This run uses the IHP SG13G2 PDK with a modified .lib file. The gates' delay, capacitance and power values were changed, so the results differ from those of the original IHP SG13G2. The other PDK files (.lef, .gds, wire RC) are unchanged.

<file path="config.mk">
export PLATFORM = ihp-sg13g2
export DESIGN_NAME = piso_serializer
export DESIGN_NICKNAME = d
export VERILOG_FILES = /design/src/rtl/piso_serializer.sv
export SDC_FILE = /design/constraint.sdc
export NUM_CORES = 1
export LEC_CHECK = 0
export BUFFER_PORTS_ARGS = -buffer_cell sg13g2_buf_2
export CORE_MARGIN = 20
export CORE_UTILIZATION = 49
export CTS_CLUSTER_SIZE = 4
export DETAILED_ROUTE_END_ITERATION = 10
export LIB_FILES = /design/modified/sg13g2_stdcell_typ_1p20V_25C.lib
export PLACE_DENSITY_LB_ADDON = 0.1
export SLEW_MARGIN = 10
export SYNTH_ARGS = -nofsm -noshare
export SYNTH_HDL_FRONTEND = slang
export SYNTH_SLANG_ARGS = --single-unit
export TNS_END_PERCENT = 5
</file>
<file path="constraint.sdc">
create_clock -name clk_i -period 1 [get_ports clk_i]
set_clock_uncertainty 0.15 [all_clocks]
set_input_delay 0.1 -clock clk_i [delete_from_list [all_inputs] [get_ports clk_i]]
set_output_delay 0.1 -clock clk_i [all_outputs]
set_load 0.05 [all_outputs]
</file>
<file path="src/rtl/piso_serializer.sv">
// Parallel-in/serial-out shifter with a one-word holding buffer, feeding a
// downstream SIPO. Words stream back-to-back with no idle bit between them.
module piso_serializer #(
    parameter int WIDTH     = 8,
    parameter bit MSB_FIRST = 1'b1
) (
    input  logic             clk_i,
    input  logic             rst_ni,
    input  logic [WIDTH-1:0] data_in_i,
    input  logic             load_valid_i,
    output logic             load_ready_o,
    input  logic             shift_en_i,
    output logic             serial_out_o,
    output logic             serial_valid_o,
    output logic             frame_start_o,
    output logic             done_o
);

    localparam int CNT_W = $clog2(WIDTH);
    localparam logic [CNT_W-1:0] LAST_CNT = CNT_W'(WIDTH - 1);

    typedef enum logic [0:0] {
        ST_IDLE  = 1'b0,
        ST_SHIFT = 1'b1
    } state_e;

    function automatic logic head_bit(input logic [WIDTH-1:0] w);
        if (MSB_FIRST) begin
            return w[WIDTH-1];
        end else begin
            return w[0];
        end
    endfunction

    function automatic logic [WIDTH-1:0] advance(input logic [WIDTH-1:0] w);
        if (MSB_FIRST) begin
            return {w[WIDTH-2:0], 1'b0};
        end else begin
            return {1'b0, w[WIDTH-1:1]};
        end
    endfunction

    state_e             state_q, state_d;
    logic [WIDTH-1:0]   hold_q, hold_d;
    logic               hold_valid_q, hold_valid_d;
    logic [WIDTH-1:0]   shift_q, shift_d;
    logic [CNT_W-1:0]   bit_cnt_q, bit_cnt_d;
    logic               load_ready_q;
    logic               serial_out_q;
    logic               serial_valid_q;
    logic               frame_start_q;
    logic               done_q, done_d;
    logic               accept_s;

    assign accept_s = load_valid_i & load_ready_q;

    // Next-state: transfer hold->shift, per-strobe shifting, and word capture.
    always_comb begin
        state_d      = state_q;
        hold_d       = hold_q;
        hold_valid_d = hold_valid_q;
        shift_d      = shift_q;
        bit_cnt_d    = bit_cnt_q;
        done_d       = 1'b0;

        case (state_q)
            ST_IDLE: begin
                if (hold_valid_q) begin
                    shift_d      = hold_q;
                    bit_cnt_d    = '0;
                    hold_valid_d = 1'b0;
                    state_d      = ST_SHIFT;
                end else begin
                    state_d = ST_IDLE;
                end
            end
            ST_SHIFT: begin
                if (shift_en_i) begin
                    if (bit_cnt_q == LAST_CNT) begin
                        done_d = 1'b1;
                        // Reload straight from hold so the next word follows without a gap.
                        if (hold_valid_q) begin
                            shift_d      = hold_q;
                            bit_cnt_d    = '0;
                            hold_valid_d = 1'b0;
                            state_d      = ST_SHIFT;
                        end else begin
                            state_d = ST_IDLE;
                        end
                    end else begin
                        shift_d   = advance(shift_q);
                        bit_cnt_d = bit_cnt_q + CNT_W'(1);
                    end
                end else begin
                    state_d = ST_SHIFT;
                end
            end
            default: begin
                state_d = ST_IDLE;
            end
        endcase

        // load_ready is only high while hold is empty, so capture never races a transfer.
        if (accept_s) begin
            hold_d       = data_in_i;
            hold_valid_d = 1'b1;
        end else begin
            hold_d = hold_d;
        end
    end

    // State and output registers; outputs are derived from next-state values.
    always_ff @(posedge clk_i or negedge rst_ni) begin
        if (!rst_ni) begin
            state_q        <= ST_IDLE;
            hold_q         <= '0;
            hold_valid_q   <= 1'b0;
            shift_q        <= '0;
            bit_cnt_q      <= '0;
            load_ready_q   <= 1'b0;
            serial_out_q   <= 1'b0;
            serial_valid_q <= 1'b0;
            frame_start_q  <= 1'b0;
            done_q         <= 1'b0;
        end else begin
            state_q        <= state_d;
            hold_q         <= hold_d;
            hold_valid_q   <= hold_valid_d;
            shift_q        <= shift_d;
            bit_cnt_q      <= bit_cnt_d;
            load_ready_q   <= ~hold_valid_d;
            serial_out_q   <= (state_d == ST_SHIFT) ? head_bit(shift_d) : 1'b0;
            serial_valid_q <= (state_d == ST_SHIFT);
            frame_start_q  <= (state_d == ST_SHIFT) && (bit_cnt_d == '0);
            done_q         <= done_d;
        end
    end

    assign load_ready_o   = load_ready_q;
    assign serial_out_o   = serial_out_q;
    assign serial_valid_o = serial_valid_q;
    assign frame_start_o  = frame_start_q;
    assign done_o         = done_q;

endmodule

</file>
<file path="ihp-sg13g2_excerpts/config.mk">
# Excerpt of ihp-sg13g2/config.mk
# A value set with ?= is a default, which the design's own settings replace.
export DONT_USE_CELLS += \
sg13g2_lgcp_1 \
sg13g2_sighold \
sg13g2_slgcp_1 \
sg13g2_dfrbp_2
export IO_PLACER_V ?= Metal2
export IO_PLACER_H ?= Metal3
export CORE_MARGIN ?= 17.5
export PLACE_DENSITY ?= 0.65
export MIN_ROUTING_LAYER    ?= Metal2
export MAX_ROUTING_LAYER    ?= Metal5
</file>
<file path="ihp-sg13g2_excerpts/tech.lef">
# Excerpt of ihp-sg13g2/lef/sg13g2_tech.lef
LAYER Metal2
  TYPE ROUTING ;
  DIRECTION VERTICAL ;
  PITCH 0.48 ;
  WIDTH 0.20 ;
END Metal2
LAYER Metal3
  TYPE ROUTING ;
  DIRECTION HORIZONTAL ;
  PITCH 0.42 ;
  WIDTH 0.20 ;
END Metal3
LAYER Metal4
  TYPE ROUTING ;
  DIRECTION VERTICAL ;
  PITCH 0.48 ;
  WIDTH 0.20 ;
END Metal4
LAYER Metal5
  TYPE ROUTING ;
  DIRECTION HORIZONTAL ;
  PITCH 0.42 ;
  WIDTH 0.20 ;
END Metal5
# Excerpt of ihp-sg13g2/lef/sg13g2_stdcell.lef
SITE CoreSite
  CLASS CORE ;
  SIZE 0.48 BY 3.78 ;
END CoreSite
</file>
<file path="ihp-sg13g2_excerpts/setRC.tcl">
# Excerpt of ihp-sg13g2/setRC.tcl
# kohm/um and pF/um, for estimates until the routed wires are extracted.
set_layer_rc -layer Metal2 -resistance 2.53519E-03 -capacitance 1.69121E-04
set_layer_rc -layer Metal3 -resistance 1.54329E-03 -capacitance 1.82832E-04
set_layer_rc -layer Metal4 -resistance 6.31424E-04 -capacitance 1.66454E-04
set_layer_rc -layer Metal5 -resistance 6.84051E-04 -capacitance 8.57431E-05
set_wire_rc -signal -resistance 2.07259E-03 -capacitance 1.73072E-04
set_wire_rc -clock -resistance 2.48603E-03 -capacitance 1.44812E-04
</file>
<file path="ihp-sg13g2_excerpts/modified/cells.lib">
/* modified .lib: these are not the original PDK's values */
/* Excerpt of the modified library that the flow read. Cells: for some kinds of gate, the type with
   the most total area after synthesis of run 1. It also covers part of the worst setup path after
   synthesis of run 1. Some of that path's arcs have their delay table, with only the index points
   near the path's slews and loads. The other tables are samples, cut to their first index points.
   Other cells, attributes and tables are omitted. */
/* /design/modified/sg13g2_stdcell_typ_1p20V_25C.lib (modified) */
library (sg13g2_stdcell_typ_1p20V_25C) {
  delay_model : table_lookup;
  capacitive_load_unit (1,pf);
  leakage_power_unit : "1pW";
  time_unit : "1ns";
  voltage_unit : "1V";
  nom_voltage : 1.2;
  power_lut_template (POWER_7x7ds1) {
    variable_1 : input_transition_time;
    variable_2 : total_output_net_capacitance;
  }
  lu_table_template (TIMING_DELAY_7x7ds1) {
    variable_1 : input_net_transition;
    variable_2 : total_output_net_capacitance;
  }
  power_lut_template (passive_POWER_7x1ds1) {
    variable_1 : input_transition_time;
  }
  cell (sg13g2_a21oi_2) {
    area : 14.5152;
    pin (Y) {
      direction : "output";
      function : "!((A1*A2)+B1)";
      timing () {
        related_pin : "A2";
        timing_sense : negative_unate;
        timing_type : combinational;
        cell_rise (TIMING_DELAY_7x7ds1) {
          index_1 ("0.0966, 0.174");
          index_2 ("0.001, 0.0468");
          values ( \
            "0.0730502, 0.203536", \
            "0.0879176, 0.229423" \
          );
        }
      }
    }
    pin (A1) {
      direction : "input";
      capacitance : 0.00552239;
      rise_capacitance : 0.0054702;
      fall_capacitance : 0.00557456;
    }
    pin (A2) {
      direction : "input";
      capacitance : 0.00577627;
      rise_capacitance : 0.00586279;
      fall_capacitance : 0.00568974;
    }
    pin (B1) {
      direction : "input";
      capacitance : 0.0053581;
      rise_capacitance : 0.00549257;
      fall_capacitance : 0.00522363;
    }
  }
  cell (sg13g2_a22oi_1) {
    area : 10.8486;
    cell_leakage_power : 270.787;
    pin (Y) {
      direction : "output";
      function : "!((A1*A2)+(B1*B2))";
    }
    pin (A1) {
      direction : "input";
      capacitance : 0.00294843;
      rise_capacitance : 0.00292654;
      fall_capacitance : 0.00297032;
    }
    pin (A2) {
      direction : "input";
      capacitance : 0.00294091;
      rise_capacitance : 0.00298971;
      fall_capacitance : 0.00289211;
    }
    pin (B1) {
      direction : "input";
      capacitance : 0.00288598;
      rise_capacitance : 0.0030163;
      fall_capacitance : 0.00275567;
    }
    pin (B2) {
      direction : "input";
      capacitance : 0.00286462;
      rise_capacitance : 0.00292485;
      fall_capacitance : 0.0028044;
    }
  }
  cell (sg13g2_and2_1) {
    area : 9.072;
    cell_leakage_power : 158.251;
    pin (X) {
      direction : "output";
      function : "(A*B)";
      timing () {
        related_pin : "A";
        timing_sense : positive_unate;
        timing_type : combinational;
        cell_rise (TIMING_DELAY_7x7ds1) {
          index_1 ("0.0186, 0.0966, 0.174");
          index_2 ("0.001, 0.0234");
          values ( \
            "0.0503861, 0.102662", \
            "0.0748503, 0.127866", \
            "0.0909044, 0.144548" \
          );
        }
      }
    }
    pin (A) {
      direction : "input";
      capacitance : 0.00203405;
      rise_capacitance : 0.0020355;
      fall_capacitance : 0.00203259;
    }
    pin (B) {
      direction : "input";
      capacitance : 0.0020289;
      rise_capacitance : 0.0020716;
      fall_capacitance : 0.00198619;
    }
  }
  cell (sg13g2_buf_16) {
    area : 45.36;
    cell_leakage_power : 2105.79;
    pin (X) {
      direction : "output";
      function : "A";
      timing () {
        related_pin : "A";
        timing_sense : positive_unate;
        timing_type : combinational;
        cell_rise (TIMING_DELAY_7x7ds1) {
          index_1 ("0.0186, 0.0966, 0.174");
          index_2 ("0.001, 0.3744");
          values ( \
            "0.0335818, 0.0779652", \
            "0.056166, 0.101266", \
            "0.0708156, 0.117125" \
          );
        }
      }
    }
    pin (A) {
      direction : "input";
      capacitance : 0.0126169;
      rise_capacitance : 0.0128285;
      fall_capacitance : 0.0124054;
    }
  }
  cell (sg13g2_dfrbpq_1) {
    area : 48.9888;
    cell_leakage_power : 1184.4;
    pin (Q) {
      direction : "output";
      function : "IQ";
      timing () {
        related_pin : "CLK";
        timing_sense : non_unate;
        timing_type : rising_edge;
        cell_rise (TIMING_DELAY_7x7ds1) {
          index_1 ("0.0186, 0.0966");
          index_2 ("0.001, 0.0234");
          values ( \
            "0.123486, 0.175029", \
            "0.153168, 0.205165" \
          );
        }
      }
    }
    pin (CLK) {
      direction : "input";
      capacitance : 0.00276968;
      rise_capacitance : 0.00296935;
      fall_capacitance : 0.00253673;
      internal_power () {
        rise_power (passive_POWER_7x1ds1) {
          index_1 ("0.0186, 0.0966");
          values ( \
            "0.0151341, 0.0146049" \
          );
        }
      }
    }
    pin (D) {
      direction : "input";
      capacitance : 0.00141962;
      rise_capacitance : 0.00140953;
      fall_capacitance : 0.00142972;
    }
    pin (RESET_B) {
      direction : "input";
      capacitance : 0.00508666;
      rise_capacitance : 0.00509659;
      fall_capacitance : 0.00507838;
    }
    ff (IQ,IQN) {
      clear : "RESET_B'";
      clocked_on : "CLK";
      next_state : "D";
    }
  }
  cell (sg13g2_inv_1) {
    area : 5.4432;
    cell_leakage_power : 81.9042;
    pin (Y) {
      direction : "output";
      function : "!(A)";
      timing () {
        related_pin : "A";
        timing_sense : negative_unate;
        timing_type : combinational;
        cell_rise (TIMING_DELAY_7x7ds1) {
          index_1 ("0.0186, 0.0966");
          index_2 ("0.001, 0.0234, 0.039");
          values ( \
            "0.0113106, 0.0466933, 0.0704754", \
            "0.0219084, 0.0700585, 0.0947881" \
          );
        }
      }
    }
    pin (A) {
      direction : "input";
      capacitance : 0.00266673;
      rise_capacitance : 0.00271486;
      fall_capacitance : 0.00261861;
    }
  }
  cell (sg13g2_mux2_1) {
    area : 18.144;
    cell_leakage_power : 509.922;
    pin (X) {
      direction : "output";
      function : "(!S*A0)+(S*A1)";
      timing () {
        related_pin : "A0";
        timing_sense : positive_unate;
        timing_type : combinational;
        cell_rise (TIMING_DELAY_7x7ds1) {
          index_1 ("0.0186, 0.0966");
          index_2 ("0.001, 0.0234, 0.039");
          values ( \
            "0.0521009, 0.0986729, 0.127947", \
            "0.0755211, 0.122313, 0.15165" \
          );
        }
      }
      internal_power () {
        related_pin : "S";
        rise_power (POWER_7x7ds1) {
          index_1 ("0.0186, 0.0966");
          index_2 ("0.001, 0.0234, 0.039");
          values ( \
            "0.0121629, 0.0126729, 0.0127097", \
            "0.0120405, 0.0125246, 0.0126029" \
          );
        }
      }
    }
    pin (A0) {
      direction : "input";
      capacitance : 0.00189077;
      rise_capacitance : 0.00191965;
      fall_capacitance : 0.00186189;
    }
    pin (A1) {
      direction : "input";
      capacitance : 0.00196153;
      rise_capacitance : 0.00199029;
      fall_capacitance : 0.00193278;
    }
    pin (S) {
      direction : "input";
      capacitance : 0.00343421;
      rise_capacitance : 0.00346568;
      fall_capacitance : 0.00340274;
    }
  }
  cell (sg13g2_nand2_1) {
    area : 7.2576;
    cell_leakage_power : 128.368;
    pin (Y) {
      direction : "output";
      function : "!(A*B)";
      timing () {
        related_pin : "B";
        timing_sense : negative_unate;
        timing_type : combinational;
        cell_fall (TIMING_DELAY_7x7ds1) {
          index_1 ("0.0966, 0.174, 0.3294");
          index_2 ("0.001, 0.0234");
          values ( \
            "0.0567097, 0.156807", \
            "0.0702726, 0.186541", \
            "0.0877164, 0.235207" \
          );
        }
      }
      internal_power () {
        related_pin : "B";
        rise_power (POWER_7x7ds1) {
          index_1 ("0.0186, 0.0966");
          index_2 ("0.001, 0.0234");
          values ( \
            "0.00306904, 0.00330117", \
            "0.00282902, 0.00308699" \
          );
        }
      }
    }
    pin (A) {
      direction : "input";
      capacitance : 0.00251076;
      rise_capacitance : 0.00254705;
      fall_capacitance : 0.00247447;
    }
    pin (B) {
      direction : "input";
      capacitance : 0.00259096;
      rise_capacitance : 0.00269355;
      fall_capacitance : 0.00248837;
    }
  }
  cell (sg13g2_nor2_1) {
    area : 7.2576;
    cell_leakage_power : 134.336;
    pin (Y) {
      direction : "output";
      function : "!(A+B)";
      timing () {
        related_pin : "A";
        timing_sense : negative_unate;
        timing_type : combinational;
        cell_rise (TIMING_DELAY_7x7ds1) {
          index_1 ("0.0186, 0.0966, 0.174");
          index_2 ("0.001, 0.0234, 0.039");
          values ( \
            "0.0239103, 0.0985627, 0.149737", \
            "0.037398, 0.116303, 0.167649", \
            "0.0447268, 0.131782, 0.183783" \
          );
        }
      }
    }
    pin (A) {
      direction : "input";
      capacitance : 0.00304068;
      rise_capacitance : 0.00301218;
      fall_capacitance : 0.00306918;
    }
    pin (B) {
      direction : "input";
      capacitance : 0.00291906;
      rise_capacitance : 0.00299277;
      fall_capacitance : 0.00284534;
    }
  }
  cell (sg13g2_o21ai_1) {
    area : 9.072;
    cell_leakage_power : 227.952;
    pin (Y) {
      direction : "output";
      function : "!((A1+A2)*B1)";
      timing () {
        related_pin : "A1";
        timing_sense : negative_unate;
        timing_type : combinational;
        cell_rise (TIMING_DELAY_7x7ds1) {
          index_1 ("0.0186, 0.0966, 0.174");
          index_2 ("0.001, 0.0234, 0.039");
          values ( \
            "0.0374312, 0.125231, 0.185351", \
            "0.053395, 0.143378, 0.203656", \
            "0.063775, 0.158908, 0.219407" \
          );
        }
      }
    }
    pin (A1) {
      direction : "input";
      capacitance : 0.00249495;
      rise_capacitance : 0.00256349;
      fall_capacitance : 0.0024264;
    }
    pin (A2) {
      direction : "input";
      capacitance : 0.00247204;
      rise_capacitance : 0.00261038;
      fall_capacitance : 0.00233371;
    }
    pin (B1) {
      direction : "input";
      capacitance : 0.00237513;
      rise_capacitance : 0.00244172;
      fall_capacitance : 0.00230853;
    }
  }
  cell (sg13g2_or2_1) {
    area : 9.072;
    cell_leakage_power : 135.576;
    pin (X) {
      direction : "output";
      function : "(A+B)";
      timing () {
        related_pin : "A";
        timing_sense : positive_unate;
        timing_type : combinational;
        cell_rise (TIMING_DELAY_7x7ds1) {
          index_1 ("0.0186, 0.0966");
          index_2 ("0.001, 0.0234, 0.039");
          values ( \
            "0.0315654, 0.068511, 0.0928334", \
            "0.052377, 0.0896157, 0.113968" \
          );
        }
      }
    }
    pin (A) {
      direction : "input";
      capacitance : 0.00209844;
      rise_capacitance : 0.00209041;
      fall_capacitance : 0.00210646;
    }
    pin (B) {
      direction : "input";
      capacitance : 0.00195255;
      rise_capacitance : 0.00199662;
      fall_capacitance : 0.00190848;
    }
  }
}
</file>
(results with the modified .lib)
== Yosys cells after proc, flatten, opt, wreduce, memory -nomap -nowiden ==
Index checks and enable logic that the tools add are counted.
Word-level totals
  bits in read-only memories: 0
  memories kept: 0
  latch bits: 0
  bits in registers: 25
  output and inout bits: 5
  memory bits (writable): 0
Cells by class
  add/subtract/negate cells: 1
  $mul: 0
  reductions and logical operators: 2
  mux-type cells: 20
  order comparisons: 0
  bitwise gates (word level): 3
  equality and inequality tests: 2
  shift-type cells: 0
  div/mod/pow operators: 0
Operators with widths (number)
  $mux W8: 3
  $pmux W8 S2: 1
  $mux W1: 10
  $mux W3: 3
  $pmux W3 S2: 1
  $pmux W1 S2: 2
  $add A3 B1 Y3 const B: 1
  $eq A3 B3 Y1 const B: 1
  $logic_not A3 Y1: 1
  $ne A2 B2 Y1 const B: 1
  $not A1 Y1: 2
  $and A1 B1 Y1: 1
  $logic_and A1 B1 Y1: 1

== Depth between registers and ports, before layout ==
Gate-level depths: netlist of run 1.
  depth in word-level cells: 6
  gate-level depth with buffers: 6

== Least setup slack after synthesis of run 1 ==
OpenSTA, ideal clock, no wires.
  kind: reg2reg
  start point: reg bit_cnt_q[1]
  end point: reg shift_q[7]
  data arrival time: 0.594 ns
  slack: 0.162 ns
  cell stages (with the launch flop): 6
  library setup time: 0.094 ns
  data required time: 0.756 ns
  period minus slack after synthesis: 0.838 ns
  path through: dfrbpq_1 buf_16 nand4_1 a21oi_2 nand2_1 nand3_1
On the way
  word-level cells in the longest chain between the ends: 4
Ends and longest elaborated chain
  from (decl): RTL line 47  | logic [CNT_W-1:0] bit_cnt_q, bit_cnt_d;
  from (signal assigned): RTL line 130  | bit_cnt_q <= bit_cnt_d;
  $eq A3 B3 Y1: RTL line 79  | if (bit_cnt_q == LAST_CNT) begin
  $mux W8: RTL line 79
  $mux W8: RTL line 78  | if (shift_en_i) begin
  $pmux W8 S2: RTL line 66  | case (state_q)
  named net shift_d[7]: RTL line 46  | logic [WIDTH-1:0] shift_q, shift_d;
  to (signal assigned): RTL line 129  | shift_q <= shift_d;
  to (decl): RTL line 46
The timed path passes the listed nets, and every way through them passes these cells. The select of a mux whose other input is x is not followed.
A chain may end at the register's enable or synchronous reset.

== Worst setup path after layout of run 1 ==
  start point: reg bit_cnt_q[2]
  end point: reg shift_q[5]
On the way
  word-level cells in the longest chain between the ends: 4
Ends and longest elaborated chain (RTL line)
  $eq A3 B3 Y1: 79
  $mux W8: 79
  $mux W8: 78
  $pmux W8 S2: 66
Every way passes these cells. The select of a mux whose other input is x is not followed.

== Use of the excerpt's cells after synthesis of run 1 ==
Instances and area
  dfrbpq_1: number 25, area of all instances 1224.7 um^2
  mux2_1: number 9, area of all instances 163.3 um^2
  nand2_1: number 18, area of all instances 130.6 um^2
  a22oi_1: number 8, area of all instances 86.8 um^2
  o21ai_1: number 7, area of all instances 63.5 um^2
  buf_16: number 1, area of all instances 45.4 um^2
  inv_1: number 7, area of all instances 38.1 um^2
  nor2_1: number 4, area of all instances 29.0 um^2
  and2_1: number 2, area of all instances 18.1 um^2
  a21oi_2: number 1, area of all instances 14.5 um^2
  or2_1: number 1, area of all instances 9.1 um^2
  types not in the excerpt (10): number 18, area of all instances 192.3 um^2
  all cells: number 101, area of all instances 2015.5 um^2

== Cell delays on the worst setup path before layout of run 1 ==
OpenSTA, ideal clock, no wires.
Start of the path
  kind: reg2reg
  clock arrival at the launching flip-flop: 0.0000 ns
Arc by arc
  dfrbpq_1: timing arc CLK->Q, edge in and out rise->rise, slew at the input 0.0000 ns, output load 0.0128 pF, arc delay 0.1436 ns
  buf_16: timing arc A->X, edge in and out rise->rise, slew at the input 0.0494 ns, output load 0.0244 pF, arc delay 0.0453 ns
  nand4_1: timing arc D->Y, edge in and out rise->fall, slew at the input 0.0129 ns, output load 0.0105 pF, arc delay 0.1488 ns
  a21oi_2: timing arc A2->Y, edge in and out fall->rise, slew at the input 0.1439 ns, output load 0.0244 pF, arc delay 0.1523 ns
  nand2_1: timing arc B->Y, edge in and out rise->fall, slew at the input 0.1246 ns, output load 0.0025 pF, arc delay 0.0688 ns
  nand3_1: timing arc B->Y, edge in and out fall->rise, slew at the input 0.0376 ns, output load 0.0014 pF, arc delay 0.0356 ns
End of the path
  data arrival time: 0.5943 ns
  data required time: 0.7564 ns
  slack: 0.1620 ns

(results with the modified .lib)
==> metrics.log, run 1 <==
[metrics] status: finished, final reports clean
[metrics] static leakage: ~170 nW
[metrics] DRT Metal2 WL: between 1.5 and 2 mm
[metrics] number of top-level pins: 17
[metrics] type of the tightest min-delay check: in2reg
[metrics] upper clock frequency limit: ~1100 MHz
[metrics] Die Wd: around 100 um
[metrics] CP max stage cell: sg13g2_dfrbpq_1
[metrics] most frequent standard cell in the layout excluding fill and tap cells: sg13g2_dfrbpq_1
[metrics] count of pins over their slew limit: 0
[metrics] WP data required: ~870 ps
[metrics] final RePlAce weighted congestion: around 0.51
[metrics] clock-pin slew on the worst setup and hold paths: ~40 ps
[metrics] synthesized flop and latch total: 25
[metrics] library cells used by synthesis: 21
[metrics] count of inserted antenna diode cells: 0
[metrics] total number of tap cells: 0
[metrics] path type of the worst setup path: reg2reg
[metrics] number of port buffers: 16
[metrics] Vert. Die Dim: between 100 and 150 um
[metrics] largest fanout on the critical path: 8
[metrics] antenna viol nets, final: 0
[metrics] largest net degree at the start of global routing: 9
[metrics] drt first-iter violations: 31
[metrics] Pre-Repair DR Iteration Count: 4
[metrics] number of hold-slack violations in the final timing report: 0
[metrics] overall track demand over capacity in global routing: 0.0414
[metrics] Worst Path Arrival: between 700 and 800 ps
[metrics] Placed Instance Area: 2120 um2
[metrics] proportion of layout cells with a drive suffix above 1: 0.181
[metrics] cell type group with the largest total delay on the critical path: simple AND/OR/NAND/NOR gates
[metrics] later-pin clock latency in the skew report: between 100 and 150 ps
[metrics] # setup viols final: 0
[metrics] aggregate negative setup slack: 0 ps
[metrics] kind of end point of the critical path: register
[metrics] standard-cell row count: 16
[metrics] commonest cells after routing, fill and taps aside: sg13g2_dfrbpq_1 (25), sg13g2_buf_2 (21), sg13g2_nand2_1 (18), sg13g2_dlygate4sd3_1 (10), sg13g2_mux2_1 (9)
[metrics] effective utilization at floorplan: 0.522
[metrics] sequential area share after synthesis: 0.608
[metrics] die area: between 10000 and 15000 um2
[metrics] sw power: roughly 0.00074 W
[metrics] syn_nets: roughly 110
[metrics] HPWL after detailed placement: 2.22 mm
[metrics] count of unresolved DRC violations after routing: 0
[metrics] CTS root buf: sg13g2_buf_2
[metrics] total grt overflow: 0
[metrics] synthesized area per cell: roughly 20 um2
[metrics] area of the placeable core: 3860 um2
[metrics] antenna violations before repair: 0
[metrics] cell count after synthesis: approximately 100
[metrics] clock buffers created by TritonCTS: 5
[metrics] count of fill cells added during filler insertion: 200
[metrics] MaxCap Viol Count: 0
[metrics] via count: between 700 and 800
[metrics] summed area of non-filler cells in the final layout: between 2000 and 2500 um2
[metrics] max-fanout violation count: 0
[metrics] period utilization: 0.885
[metrics] portion of total power attributed to sequential cells: 0.689
[metrics] Layout area overhead: 17.8%
[metrics] min cycle time layout: 885 ps
[metrics] wire length of the first global-routing pass: 4.84 mm
[metrics] number of buffers on the longest clock path: 2
[metrics] Yosys Warn Count: 1
[metrics] wire length per cell after detailed routing: about 22 um
[metrics] Buf+Inv Stages, Crit Path: 1
[metrics] power density over cell area: 1750 nW/um2
[metrics] combined area of all synthesized cells: 2020 um2
[metrics] Setup crit start kind: register
[metrics] unrepaired setup endpoints after global routing: no
[metrics] post_cts resized: 0
[metrics] CTS tree: done
[metrics] switching share of power: 0.178
[metrics] delay of the slowest critical-path stage: 190 ps
[metrics] vias in the first global route: between 800 and 900
[metrics] wirelength, routed: around 3.0 mm
[metrics] transition at the pin with the smallest max-transition slack: about 200 ps
[metrics] Metal3 wire length: 1.42 mm
[metrics] maximum level of the CTS H-tree: 2
[metrics] Final Util: 0.615
[metrics] Worst IR Drop VDD: approximately 0.011 V
[metrics] worst-path cell chain: nand4_1 -> a21oi_2 -> buf_1 -> nand2_1 -> nand2_1
[metrics] Internal Pwr Total: around 0.0034 W
[metrics] Combinational Power Share: 0.197
[metrics] number of nets in the layout: ~150
[metrics] most prevalent standard cell on the critical path: sg13g2_nand2_1
[metrics] Slew Limit Headroom: 0.918
[metrics] Clk network pwr share: 0.114
[metrics] vias per std cell: ~5.6
[metrics] Routed Metal4 length: about 21 um
[metrics] clock sink count: 25
[what timing repair did]
action,in CTS,in global routing
setup buffers,0,0
hold endpoints to repair,10,0
hold buffers,10,0
[power by group through the flow]
stage	logic, W	registers (W)	clock network, W
floorplan	0.000673	0.00293	0
global placement	0.000776	0.00290	0
detailed placement	0.000786	0.00290	0
CTS	0.000821	0.00287	0.000487
global route	0.000898	0.00292	0.000518
finish	0.000819	0.00287	0.000476
[metrics by stage]
stage | power [W] | instances | worst slack [ps] | hold slack (ps)
floorplan | 0.00361 | 101 | 162 | 26.6
global placement | 0.00367 | 120 | 148 | 73.7
detailed placement | 0.00368 | 120 | 128 | 77.3
CTS | 0.00418 | 138 | 122 | 24.9
global route | 0.00433 | 138 | 30.2 | 29.2
finish | 0.00416 | 138 | 115 | 31.5
[tightest hold or removal path: cells and delay by family]
family	cells	cell delay (ps)
buf+inv	1	50
compound gates	1	90
simple gates	1	20
[registers in the layout (all words and copies together) (netlist names)]
signal / count
serial_valid_o: 1
serial_out_o: 1
hold_valid_q: 1
frame_start_o: 1
bit_cnt_q: 3
done_o: 1
shift_q: 8
hold_q: 8
load_ready_o: 1
[path summary, 6_finish.rpt]
| kind | from | end | slack [ps] | depth (start not counted) |
|---|---|---|---|---|
| max | bit_cnt_q[2]$_DFF_PN0_ | shift_q[5]$_DFFE_PN0P_ | 110 | 5 |
| max in group asynchronous | rst_ni | done_o$_DFF_PN0_ | 370 | 3 |
| max reg2reg | bit_cnt_q[2]$_DFF_PN0_ | shift_q[5]$_DFFE_PN0P_ | 110 | 5 |
| min in group asynchronous | rst_ni | hold_q[2]$_DFFE_PN0P_ | 170 | 2 |
| min | shift_en_i | frame_start_o$_DFF_PN0_ | 30 | 3 |
| min reg2reg | hold_q[2]$_DFFE_PN0P_ | shift_q[2]$_DFFE_PN0P_ | 80 | 2 |
[kinds of logic after synthesis]
family | after synthesis | share of synthesized area
simple gates | 35 | 0.140
flops | 25 | 0.608
compound gates | 20 | 0.104
buf+inv | 12 | 0.0666
mux | 9 | 0.0810
[synth_stat cells]
cell             number  area (um2)
sg13g2_dfrbpq_1      25        1220
sg13g2_nand2_1       18         131
sg13g2_mux2_1         9         163
sg13g2_a22oi_1        8        86.8
sg13g2_inv_1          7        38.1
sg13g2_o21ai_1        7        63.5
sg13g2_nand3_1        6        54.4
sg13g2_nor2_1         4        29.0
sg13g2_buf_2          3        27.2
sg13g2_a21oi_1        2        18.1
sg13g2_and2_1         2        18.1
sg13g2_a21o_1         1        12.7
sg13g2_a21oi_2        1        14.5
sg13g2_a221oi_1       1        14.5
sg13g2_and3_1         1        12.7
sg13g2_buf_16         1        45.4
sg13g2_buf_8          1        23.6
sg13g2_nand2b_1       1        9.07
sg13g2_nand4_1        1        10.9
sg13g2_nor3_1         1        9.07
sg13g2_or2_1          1        9.07
[per-layer routing]
metal   share of wire  up-vias  GRT usage
Metal1              -      439          -
Metal2           0.52      335      0.102
Metal3           0.48        5     0.0683
Metal4         0.0070        0          0
Metal5              0        -          0
[final cells by class]
type,count,area [um2],area share
Clock buffer,8,88.9,0.0374
Inverter,7,38.1,0.0160
Multi-Input combinational cell,64,657,0.277
Sequential cell,25,1220,0.516
Timing Repair Buffer,34,367,0.154
Power figures use the tool's default switching activity.
==> inputs of run 2 (changes only) <==
--- a/config.mk
+++ b/config.mk
@@ -5,11 +5,12 @@
 export SDC_FILE = /design/constraint.sdc
 export NUM_CORES = 1
 export LEC_CHECK = 0
-export BUFFER_PORTS_ARGS = -buffer_cell sg13g2_buf_2
+export BUFFER_PORTS_ARGS = -buffer_cell sg13g2_buf_4
 export CORE_MARGIN = 20
 export CORE_UTILIZATION = 49
 export CTS_CLUSTER_SIZE = 4
 export DETAILED_ROUTE_END_ITERATION = 10
+export HOLD_SLACK_MARGIN = 0.12
 export LIB_FILES = /design/modified/sg13g2_stdcell_typ_1p20V_25C.lib
 export PLACE_DENSITY_LB_ADDON = 0.1
 export SLEW_MARGIN = 10
(results with the modified .lib)
==> run 2 against run 1 <==
- total power rose by 18%
- final cell count rose by 16%
- routed wire length rose by 27%
- clock-buffer cell count did not move
- maximum frequency fell by 5.8%
- sequential power barely moved
- critical path type unchanged
- largest power group unchanged
- highest routed layer unchanged
==> metrics.log, run 2 (synthesis results as in run 1) <==
[metrics] final RePlAce weighted congestion: 0.513 (-0.27%)
[metrics] Worst IR Drop VDD: 0.0158 V (+50%)
[metrics] most frequent standard cell in the layout excluding fill and tap cells: sg13g2_dlygate4sd3_1
[metrics] number of hold-slack violations in the final timing report: 0 (unchanged)
[metrics] largest fanout on the critical path: 8 (unchanged)
[metrics] WP data required: 880 ps (about the same)
[metrics] kind of end point of the critical path: register
[metrics] number of top-level pins: 17 (unchanged)
[metrics] Metal3 wire length: 1.53 mm (+7.2%)
[metrics] count of fill cells added during filler insertion: 157 (-22%)
[metrics] Pre-Repair DR Iteration Count: 4 (unchanged)
[metrics] vias in the first global route: 948 (+13%)
[metrics] commonest cells after routing, fill and taps aside: sg13g2_dlygate4sd3_1 (32), sg13g2_dfrbpq_1 (25), sg13g2_buf_4 (19), sg13g2_nand2_1 (18), sg13g2_mux2_1 (9)
[metrics] period utilization: 0.940 (+0.0546)
[metrics] count of inserted antenna diode cells: 0 (unchanged)
[metrics] Slew Limit Headroom: 0.914 (-0.00430)
[metrics] HPWL after detailed placement: 2.34 mm (+5.4%)
[metrics] antenna violations before repair: 0 (unchanged)
[metrics] Hold Path Origin: shift_q[4]$_DFFE_PN0P_
[metrics] Setup crit start kind: register
[metrics] Final WS setup: 60.3 ps (-54.6 ps)
[metrics] total number of tap cells: 0 (unchanged)
[metrics] die area: 10800 um2 (unchanged)
[metrics] Layout area overhead: 40.1%
[metrics] largest net degree at the start of global routing: 9 (unchanged)
[metrics] CTS tree: done
[metrics] CTS root buf: sg13g2_buf_2
[metrics] effective utilization at floorplan: 0.522 (unchanged)
[metrics] min cycle time layout: 940 ps (+54.6 ps)
[metrics] drt first-iter violations: 67 (+120%)
[metrics] wire length of the first global-routing pass: 6.08 mm (+26%)
[metrics] unrepaired setup endpoints after global routing: no
[metrics] clock buffers created by TritonCTS: 5 (unchanged)
[metrics] max-fanout violation count: 0 (unchanged)
[metrics] Worst R2R Start: load_ready_o$_DFF_PN0_
[metrics] upper clock frequency limit: 1060 MHz (-5.8%)
[metrics] type of the tightest min-delay check: reg2reg
[metrics] clock sink count: 25 (unchanged)
[metrics] Setup WS pre-CTS: 128 ps (-0.267 ps)
[metrics] wirelength, routed: 3.80 mm (+27%)
[metrics] aggregate negative setup slack: 0 ps (unchanged)
[metrics] path type of the worst setup path: reg2reg
[metrics] status: finished, final reports clean
[metrics] post_cts resized: 0 (unchanged)
[metrics] area of the placeable core: 3860 um2 (unchanged)
[metrics] count of unresolved DRC violations after routing: 0 (unchanged)
[metrics] DRT Metal2 WL: 2.17 mm (+41%)
[metrics] Routed Metal4 length: 107 um (+410%)
[metrics] standard-cell row count: 16 (unchanged)
[metrics] overall track demand over capacity in global routing: 0.0530 (+0.0117)
[metrics] via count: 906 (+16%)
[metrics] number of port buffers: 16 (unchanged)
[metrics] start point of the critical path: load_ready_o$_DFF_PN0_
[metrics] MaxCap Viol Count: 0 (unchanged)
[metrics] Vert. Die Dim: 104 um (unchanged)
[metrics] Worst Path Arrival: 820 ps (+60 ps)
[metrics] number of buffers on the longest clock path: 2 (unchanged)
[metrics] proportion of layout cells with a drive suffix above 1: 0.169 (-0.0124)
[metrics] transition at the pin with the smallest max-transition slack: 217 ps (+10.8 ps)
[metrics] top layer reached by signal wires: Metal4
[metrics] static leakage: 151 nW (-13%)
[metrics] power density over cell area: 1740 nW/um2 (-0.62%)
[metrics] antenna viol nets, final: 0 (unchanged)
[metrics] clock-pin slew on the worst setup and hold paths: 50 ps (about the same)
[metrics] later-pin clock latency in the skew report: 110 ps (about the same)
[metrics] maximum level of the CTS H-tree: 2 (unchanged)
[metrics] Placed Instance Area: 2200 um2 (+3.8%)
[metrics] number of nets in the layout: 171 (+15%)
[metrics] Die Wd: 104 um (unchanged)
[metrics] Hold Worst Slack: 124 ps (+92.8 ps)
[metrics] # setup viols final: 0 (unchanged)
[metrics] vias per std cell: 5.66 (+0.31%)
[metrics] count of pins over their slew limit: 0 (unchanged)
[metrics] summed area of non-filler cells in the final layout: 2830 um2 (+19%)
[metrics] total grt overflow: 0 (unchanged)
[metrics] Largest regs: hold_q: 8 flops, shift_q: 8 flops, bit_cnt_q: 3 flops
[metrics] wire length per cell after detailed routing: 23.8 um (+9.7%)
## run 2: changes by cell type in the layout (fill, tap and decap cells not counted), sizes merged
cell | before | now
dlygate4sd3 | 10 | 32
## run 2: cell type report
type | count | area, um2 | share of cell area
flip-flops and latches | 25 | 1220 | 0.434
repair buffers | 56 | 816 | 0.289
multi-input cells | 64 | 657 | 0.232
clock buffers | 8 | 88.9 | 0.0315
inverters | 7 | 38.1 | 0.0135
## run 2: metrics by stage
stage               utilization  instances  power [W]
CTS                       0.729        159    0.00487
detailed placement        0.571        119    0.00375
global route              0.732        160    0.00510
finish                    0.732        160    0.00492
floorplan                     -        101    0.00361
global placement          0.571        119    0.00372
## run 2: repair_timing
action,4_1_cts,5_1_grt
hold buffers,32,0
setup buffers,0,1
setup endpoints to repair,0,1
endpoints found under the hold margin,41,0
## run 2: worst paths after layout
kind | end | slack [ps] | cells after the start
hold reg to reg | shift_q[5]$_DFFE_PN0P_ | 120 | 2
setup reg to reg | hold_q[6]$_DFFE_PN0P_ | 60 | 3
setup / recovery | hold_q[6]$_DFFE_PN0P_ | 60 | 3
hold / removal | shift_q[5]$_DFFE_PN0P_ | 120 | 2
max in group asynchronous | shift_q[4]$_DFFE_PN0P_ | 280 | 4
min in group asynchronous | hold_q[2]$_DFFE_PN0P_ | 190 | 2
## run 2: layer usage
layer,GRT usage,vias to the layer above
Metal4,0.00137,0
Metal2,0.147,403
Metal1,-,483
Metal5,0,-
Metal3,0.0743,20
## run 2: worst max-delay path, stage by stage, from the launching register on
cell                  delay, ps
sg13g2_dfrbpq_1             160
sg13g2_nand2_1              200
sg13g2_mux2_1               120
sg13g2_dlygate4sd3_1        230
## run 2: power breakdown
part / switching, W / internal [W] / total, W
combinational: 0.000473 / 0.00109 / 0.00156
clock: 0.000210 / 0.000282 / 0.000492
sequential: 0.000170 / 0.00270 / 0.00287
==> inputs of run 3 (changes only) <==
--- a/config.mk
+++ b/config.mk
@@ -6,13 +6,14 @@
 export NUM_CORES = 1
 export LEC_CHECK = 0
 export BUFFER_PORTS_ARGS = -buffer_cell sg13g2_buf_4
-export CORE_MARGIN = 20
+export CORE_MARGIN = 18
 export CORE_UTILIZATION = 49
 export CTS_CLUSTER_SIZE = 4
 export DETAILED_ROUTE_END_ITERATION = 10
+export GPL_TIMING_DRIVEN = 0
 export HOLD_SLACK_MARGIN = 0.12
 export LIB_FILES = /design/modified/sg13g2_stdcell_typ_1p20V_25C.lib
-export PLACE_DENSITY_LB_ADDON = 0.1
+export PLACE_DENSITY = 0.8
 export SLEW_MARGIN = 10
 export SYNTH_ARGS = -nofsm -noshare
 export SYNTH_HDL_FRONTEND = slang
(results with the modified .lib)
==> run 3 against run 2 <==
- flip-flop and latch count is the same
- first-iteration DRC count rose by 25%
- core utilization is 1.4 points higher
- maximum frequency shrank 1.1%
- clock-buffer cell count unchanged
- via count grew 8.4%
- total power grew 2.9%
- sequential power about the same
- sequential share of layout area shrank 0.82 points
- final area is 1.9% higher
- critical path type unchanged
- largest power group unchanged
==> metrics.log, run 3 (synthesis results as in run 1) <==
[metrics] Setup crit start kind: register
[metrics] min cycle time layout: 951 ps (+10.8 ps)
[metrics] number of cells on the worst reg-to-reg path: 8 (+5)
[metrics] final RePlAce weighted congestion: 0.459 (-10%)
[metrics] Worst Path Arrival: 820 ps (about the same)
[metrics] Placed Instance Area: 2290 um2 (+4.0%)
[metrics] portion of total power attributed to sequential cells: 0.568 (-0.014)
[metrics] WP data required: 870 ps (about the same)
[metrics] wirelength, routed: 4.14 mm (+8.9%)
[metrics] GR Metal2 Demand/Resource: 0.188 (+0.0415)
[metrics] max-fanout violation count: 0 (unchanged)
[metrics] summed area of non-filler cells in the final layout: 2880 um2 (+1.9%)
[metrics] maximum level of the CTS H-tree: 2 (unchanged)
[metrics] die area: 10000 um2 (-7.5%)
[metrics] proportion of layout cells with a drive suffix above 1: 0.210 (+0.0411)
[metrics] hold path endpoint: bit_cnt_q[0]$_DFF_PN0_
[metrics] Worst IR Drop VDD: 0.0128 V (-19%)
[metrics] Die Wd: 100 um (-3.8%)
[metrics] Clk network pwr share: 0.095 (-0.005)
[metrics] effective utilization at floorplan: 0.522 (unchanged)
[metrics] status: finished, final reports clean
[metrics] number of buffers on the longest clock path: 2 (unchanged)
[metrics] HPWL after detailed placement: 2.33 mm (-0.14%)
[metrics] vias in the first global route: 962 (+1.5%)
[metrics] most frequent standard cell in the layout excluding fill and tap cells: sg13g2_dlygate4sd3_1
[metrics] worst setup slack for register-to-register paths: 50 ps (about the same)
[metrics] count of fill cells added during filler insertion: 148 (-5.7%)
[metrics] CTS root buf: sg13g2_buf_2
[metrics] area of the placeable core: 3860 um2 (unchanged)
[metrics] count of pins over their slew limit: 0 (unchanged)
[metrics] Vert. Die Dim: 100 um (-3.8%)
[metrics] unrepaired setup endpoints after global routing: no
[metrics] standard-cell row count: 16 (unchanged)
[metrics] wire length of the first global-routing pass: 6.46 mm (+6.1%)
[metrics] wire length per cell after detailed routing: 25.5 um (+7.5%)
[metrics] switching share of power: 0.178 (+0.00506)
[metrics] count of unresolved DRC violations after routing: 0 (unchanged)
[metrics] MaxCap Viol Count: 0 (unchanged)
[metrics] routing layer with the top usage in global route: Metal2
[metrics] Metal4 demand-to-capacity share in global routing: 0.00697 (+0.00560)
[metrics] type of the tightest min-delay check: reg2reg
[metrics] commonest cells after routing, fill and taps aside: sg13g2_dlygate4sd3_1 (29), sg13g2_dfrbpq_1 (25), sg13g2_buf_4 (19), sg13g2_nand2_1 (16), sg13g2_buf_2 (10)
[metrics] via count: 982 (+8.4%)
[metrics] number of port buffers: 16 (unchanged)
[metrics] total grt overflow: 0 (unchanged)
[metrics] Internal Pwr Total: 0.00416 W (+2.3%)
[metrics] Final WS setup: 49.4 ps (-10.8 ps)
[metrics] count of inserted antenna diode cells: 0 (unchanged)
[metrics] endpoint of the most critical register-to-register path: shift_q[4]$_DFFE_PN0P_
[metrics] antenna viol nets, final: 0 (unchanged)
[metrics] clock sink count: 25 (unchanged)
[metrics] Setup WS pre-CTS: -39.7 ps (-167 ps)
[metrics] Slew Limit Headroom: 0.944 (+0.0302)
[metrics] path type of the worst setup path: reg2reg
[metrics] Hold Path Origin: serial_valid_o$_DFF_PN0_
[metrics] Largest regs: hold_q: 8 flops, shift_q: 8 flops, bit_cnt_q: 3 flops
[metrics] later-pin clock latency in the skew report: 110 ps (about the same)
[metrics] overall track demand over capacity in global routing: 0.0623 (+0.00928)
[metrics] Pre-Repair DR Iteration Count: 4 (unchanged)
[metrics] clock-pin slew on the worst setup and hold paths: 40 ps (about the same)
[metrics] CTS tree: done
[metrics] period utilization: 0.951 (+0.0108)
[metrics] number of nets in the layout: 173 (+1.2%)
[metrics] # setup viols final: 0 (unchanged)
[metrics] largest fanout on the critical path: 8 (unchanged)
[metrics] power density over cell area: 1760 nW/um2 (+0.94%)
[metrics] clock buffers created by TritonCTS: 5 (unchanged)
[metrics] Combinational Power Share: 0.337 (+0.019)
[metrics] number of top-level pins: 17 (unchanged)
[metrics] global-route track usage on Metal3: 0.0705 (-0.00388)
[metrics] Layout area overhead: 42.8%
[metrics] kind of end point of the critical path: register
[metrics] Worst R2R Start: bit_cnt_q[1]$_DFF_PN0_
[metrics] vias per std cell: 6.06 (+7.1%)
[metrics] sw power: 0.000903 W (+5.9%)
[metrics] total number of tap cells: 0 (unchanged)
[metrics] Final Util: 0.746 (+0.0141)
[metrics] static leakage: 150 nW (about the same)
[metrics] antenna violations before repair: 0 (unchanged)
[metrics] number of hold-slack violations in the final timing report: 0 (unchanged)
[metrics] worst hold path cell count: 2 (unchanged)
[metrics] transition at the pin with the smallest max-transition slack: 141 ps (-75.6 ps)
[metrics] largest net degree at the start of global routing: 9 (unchanged)
[metrics] upper clock frequency limit: 1050 MHz (-1.1%)
[metrics] drt first-iter violations: 84 (+25%)
run 3: how the worst max path moves through the flow:
stage | start | end | cells after the start
2_1_floorplan | bit_cnt_q[1]$_DFF_PN0_ | shift_q[7]$_DFF_PN0_ | 5
3_3_place_gp | bit_cnt_q[1]$_DFF_PN0_ | shift_q[7]$_DFF_PN0_ | 5
3_5_place_dp | bit_cnt_q[1]$_DFF_PN0_ | shift_q[4]$_DFFE_PN0P_ | 7
4_1_cts | bit_cnt_q[1]$_DFF_PN0_ | shift_q[7]$_DFF_PN0_ | 8
5_1_grt | bit_cnt_q[1]$_DFF_PN0_ | shift_q[4]$_DFFE_PN0P_ | 8
6_report | bit_cnt_q[1]$_DFF_PN0_ | shift_q[4]$_DFFE_PN0P_ | 8
run 3: metal layers:
layer   vias to the layer above  routed length [um]
Metal2                      440                2420
Metal3                       50                1420
Metal5                        -                   0
Metal1                      492                   -
Metal4                        0                 299
run 3: worst max-delay path, cell delays in order (launching register included):
cell and delay (ps):
sg13g2_dfrbpq_1 160, sg13g2_buf_16 40, sg13g2_buf_2 60, sg13g2_nand4_1 100, sg13g2_buf_1 60, sg13g2_a21oi_2 70
sg13g2_buf_2 80, sg13g2_nand2_1 80, sg13g2_nand2_1 40
run 3: metrics by stage:
step / cells / hold WS, ps / TNS [ps] / total power [W]
final: 162 / 127 / 0 / 0.00506
after global routing: 162 / 135 / 0 / 0.00523
after CTS: 162 / 120 / 0 / 0.00496
after detailed placement: 123 / 71.8 / -168 / 0.00391
after global placement: 117 / 66.4 / 0 / 0.00383
after floorplan: 101 / 26.6 / 0 / 0.00361
run 3: cell type report:
cell class | instances | area (um2) | area share
Sequential cell | 25 | 1220 | 0.425
Inverter | 7 | 38.1 | 0.0132
Clock buffer | 8 | 88.9 | 0.0309
Buffer | 5 | 96.2 | 0.0334
Multi-Input combinational cell | 64 | 664 | 0.231
Timing Repair Buffer | 53 | 767 | 0.267
run 3: what timing repair did:
action | 4_1_cts | 5_1_grt
setup endpoints to repair | 8 | 11
setup buffers | 2 | 0
gates resized for setup | 0 | 4
hold buffers | 29 | 0
pin swaps | 1 | 1
endpoints found under the hold margin | 26 | 0
run 3: power by group through the flow:
stage / clock [W] / combinational, W / sequential [W]
6_report: 0.000482 / 0.00171 / 0.00287
5_1_grt: 0.000528 / 0.00179 / 0.00290
4_1_cts: 0.000487 / 0.00163 / 0.00285
3_5_place_dp: 0 / 0.00103 / 0.00288
3_3_place_gp: 0 / 0.000971 / 0.00286
2_1_floorplan: 0 / 0.000673 / 0.00293
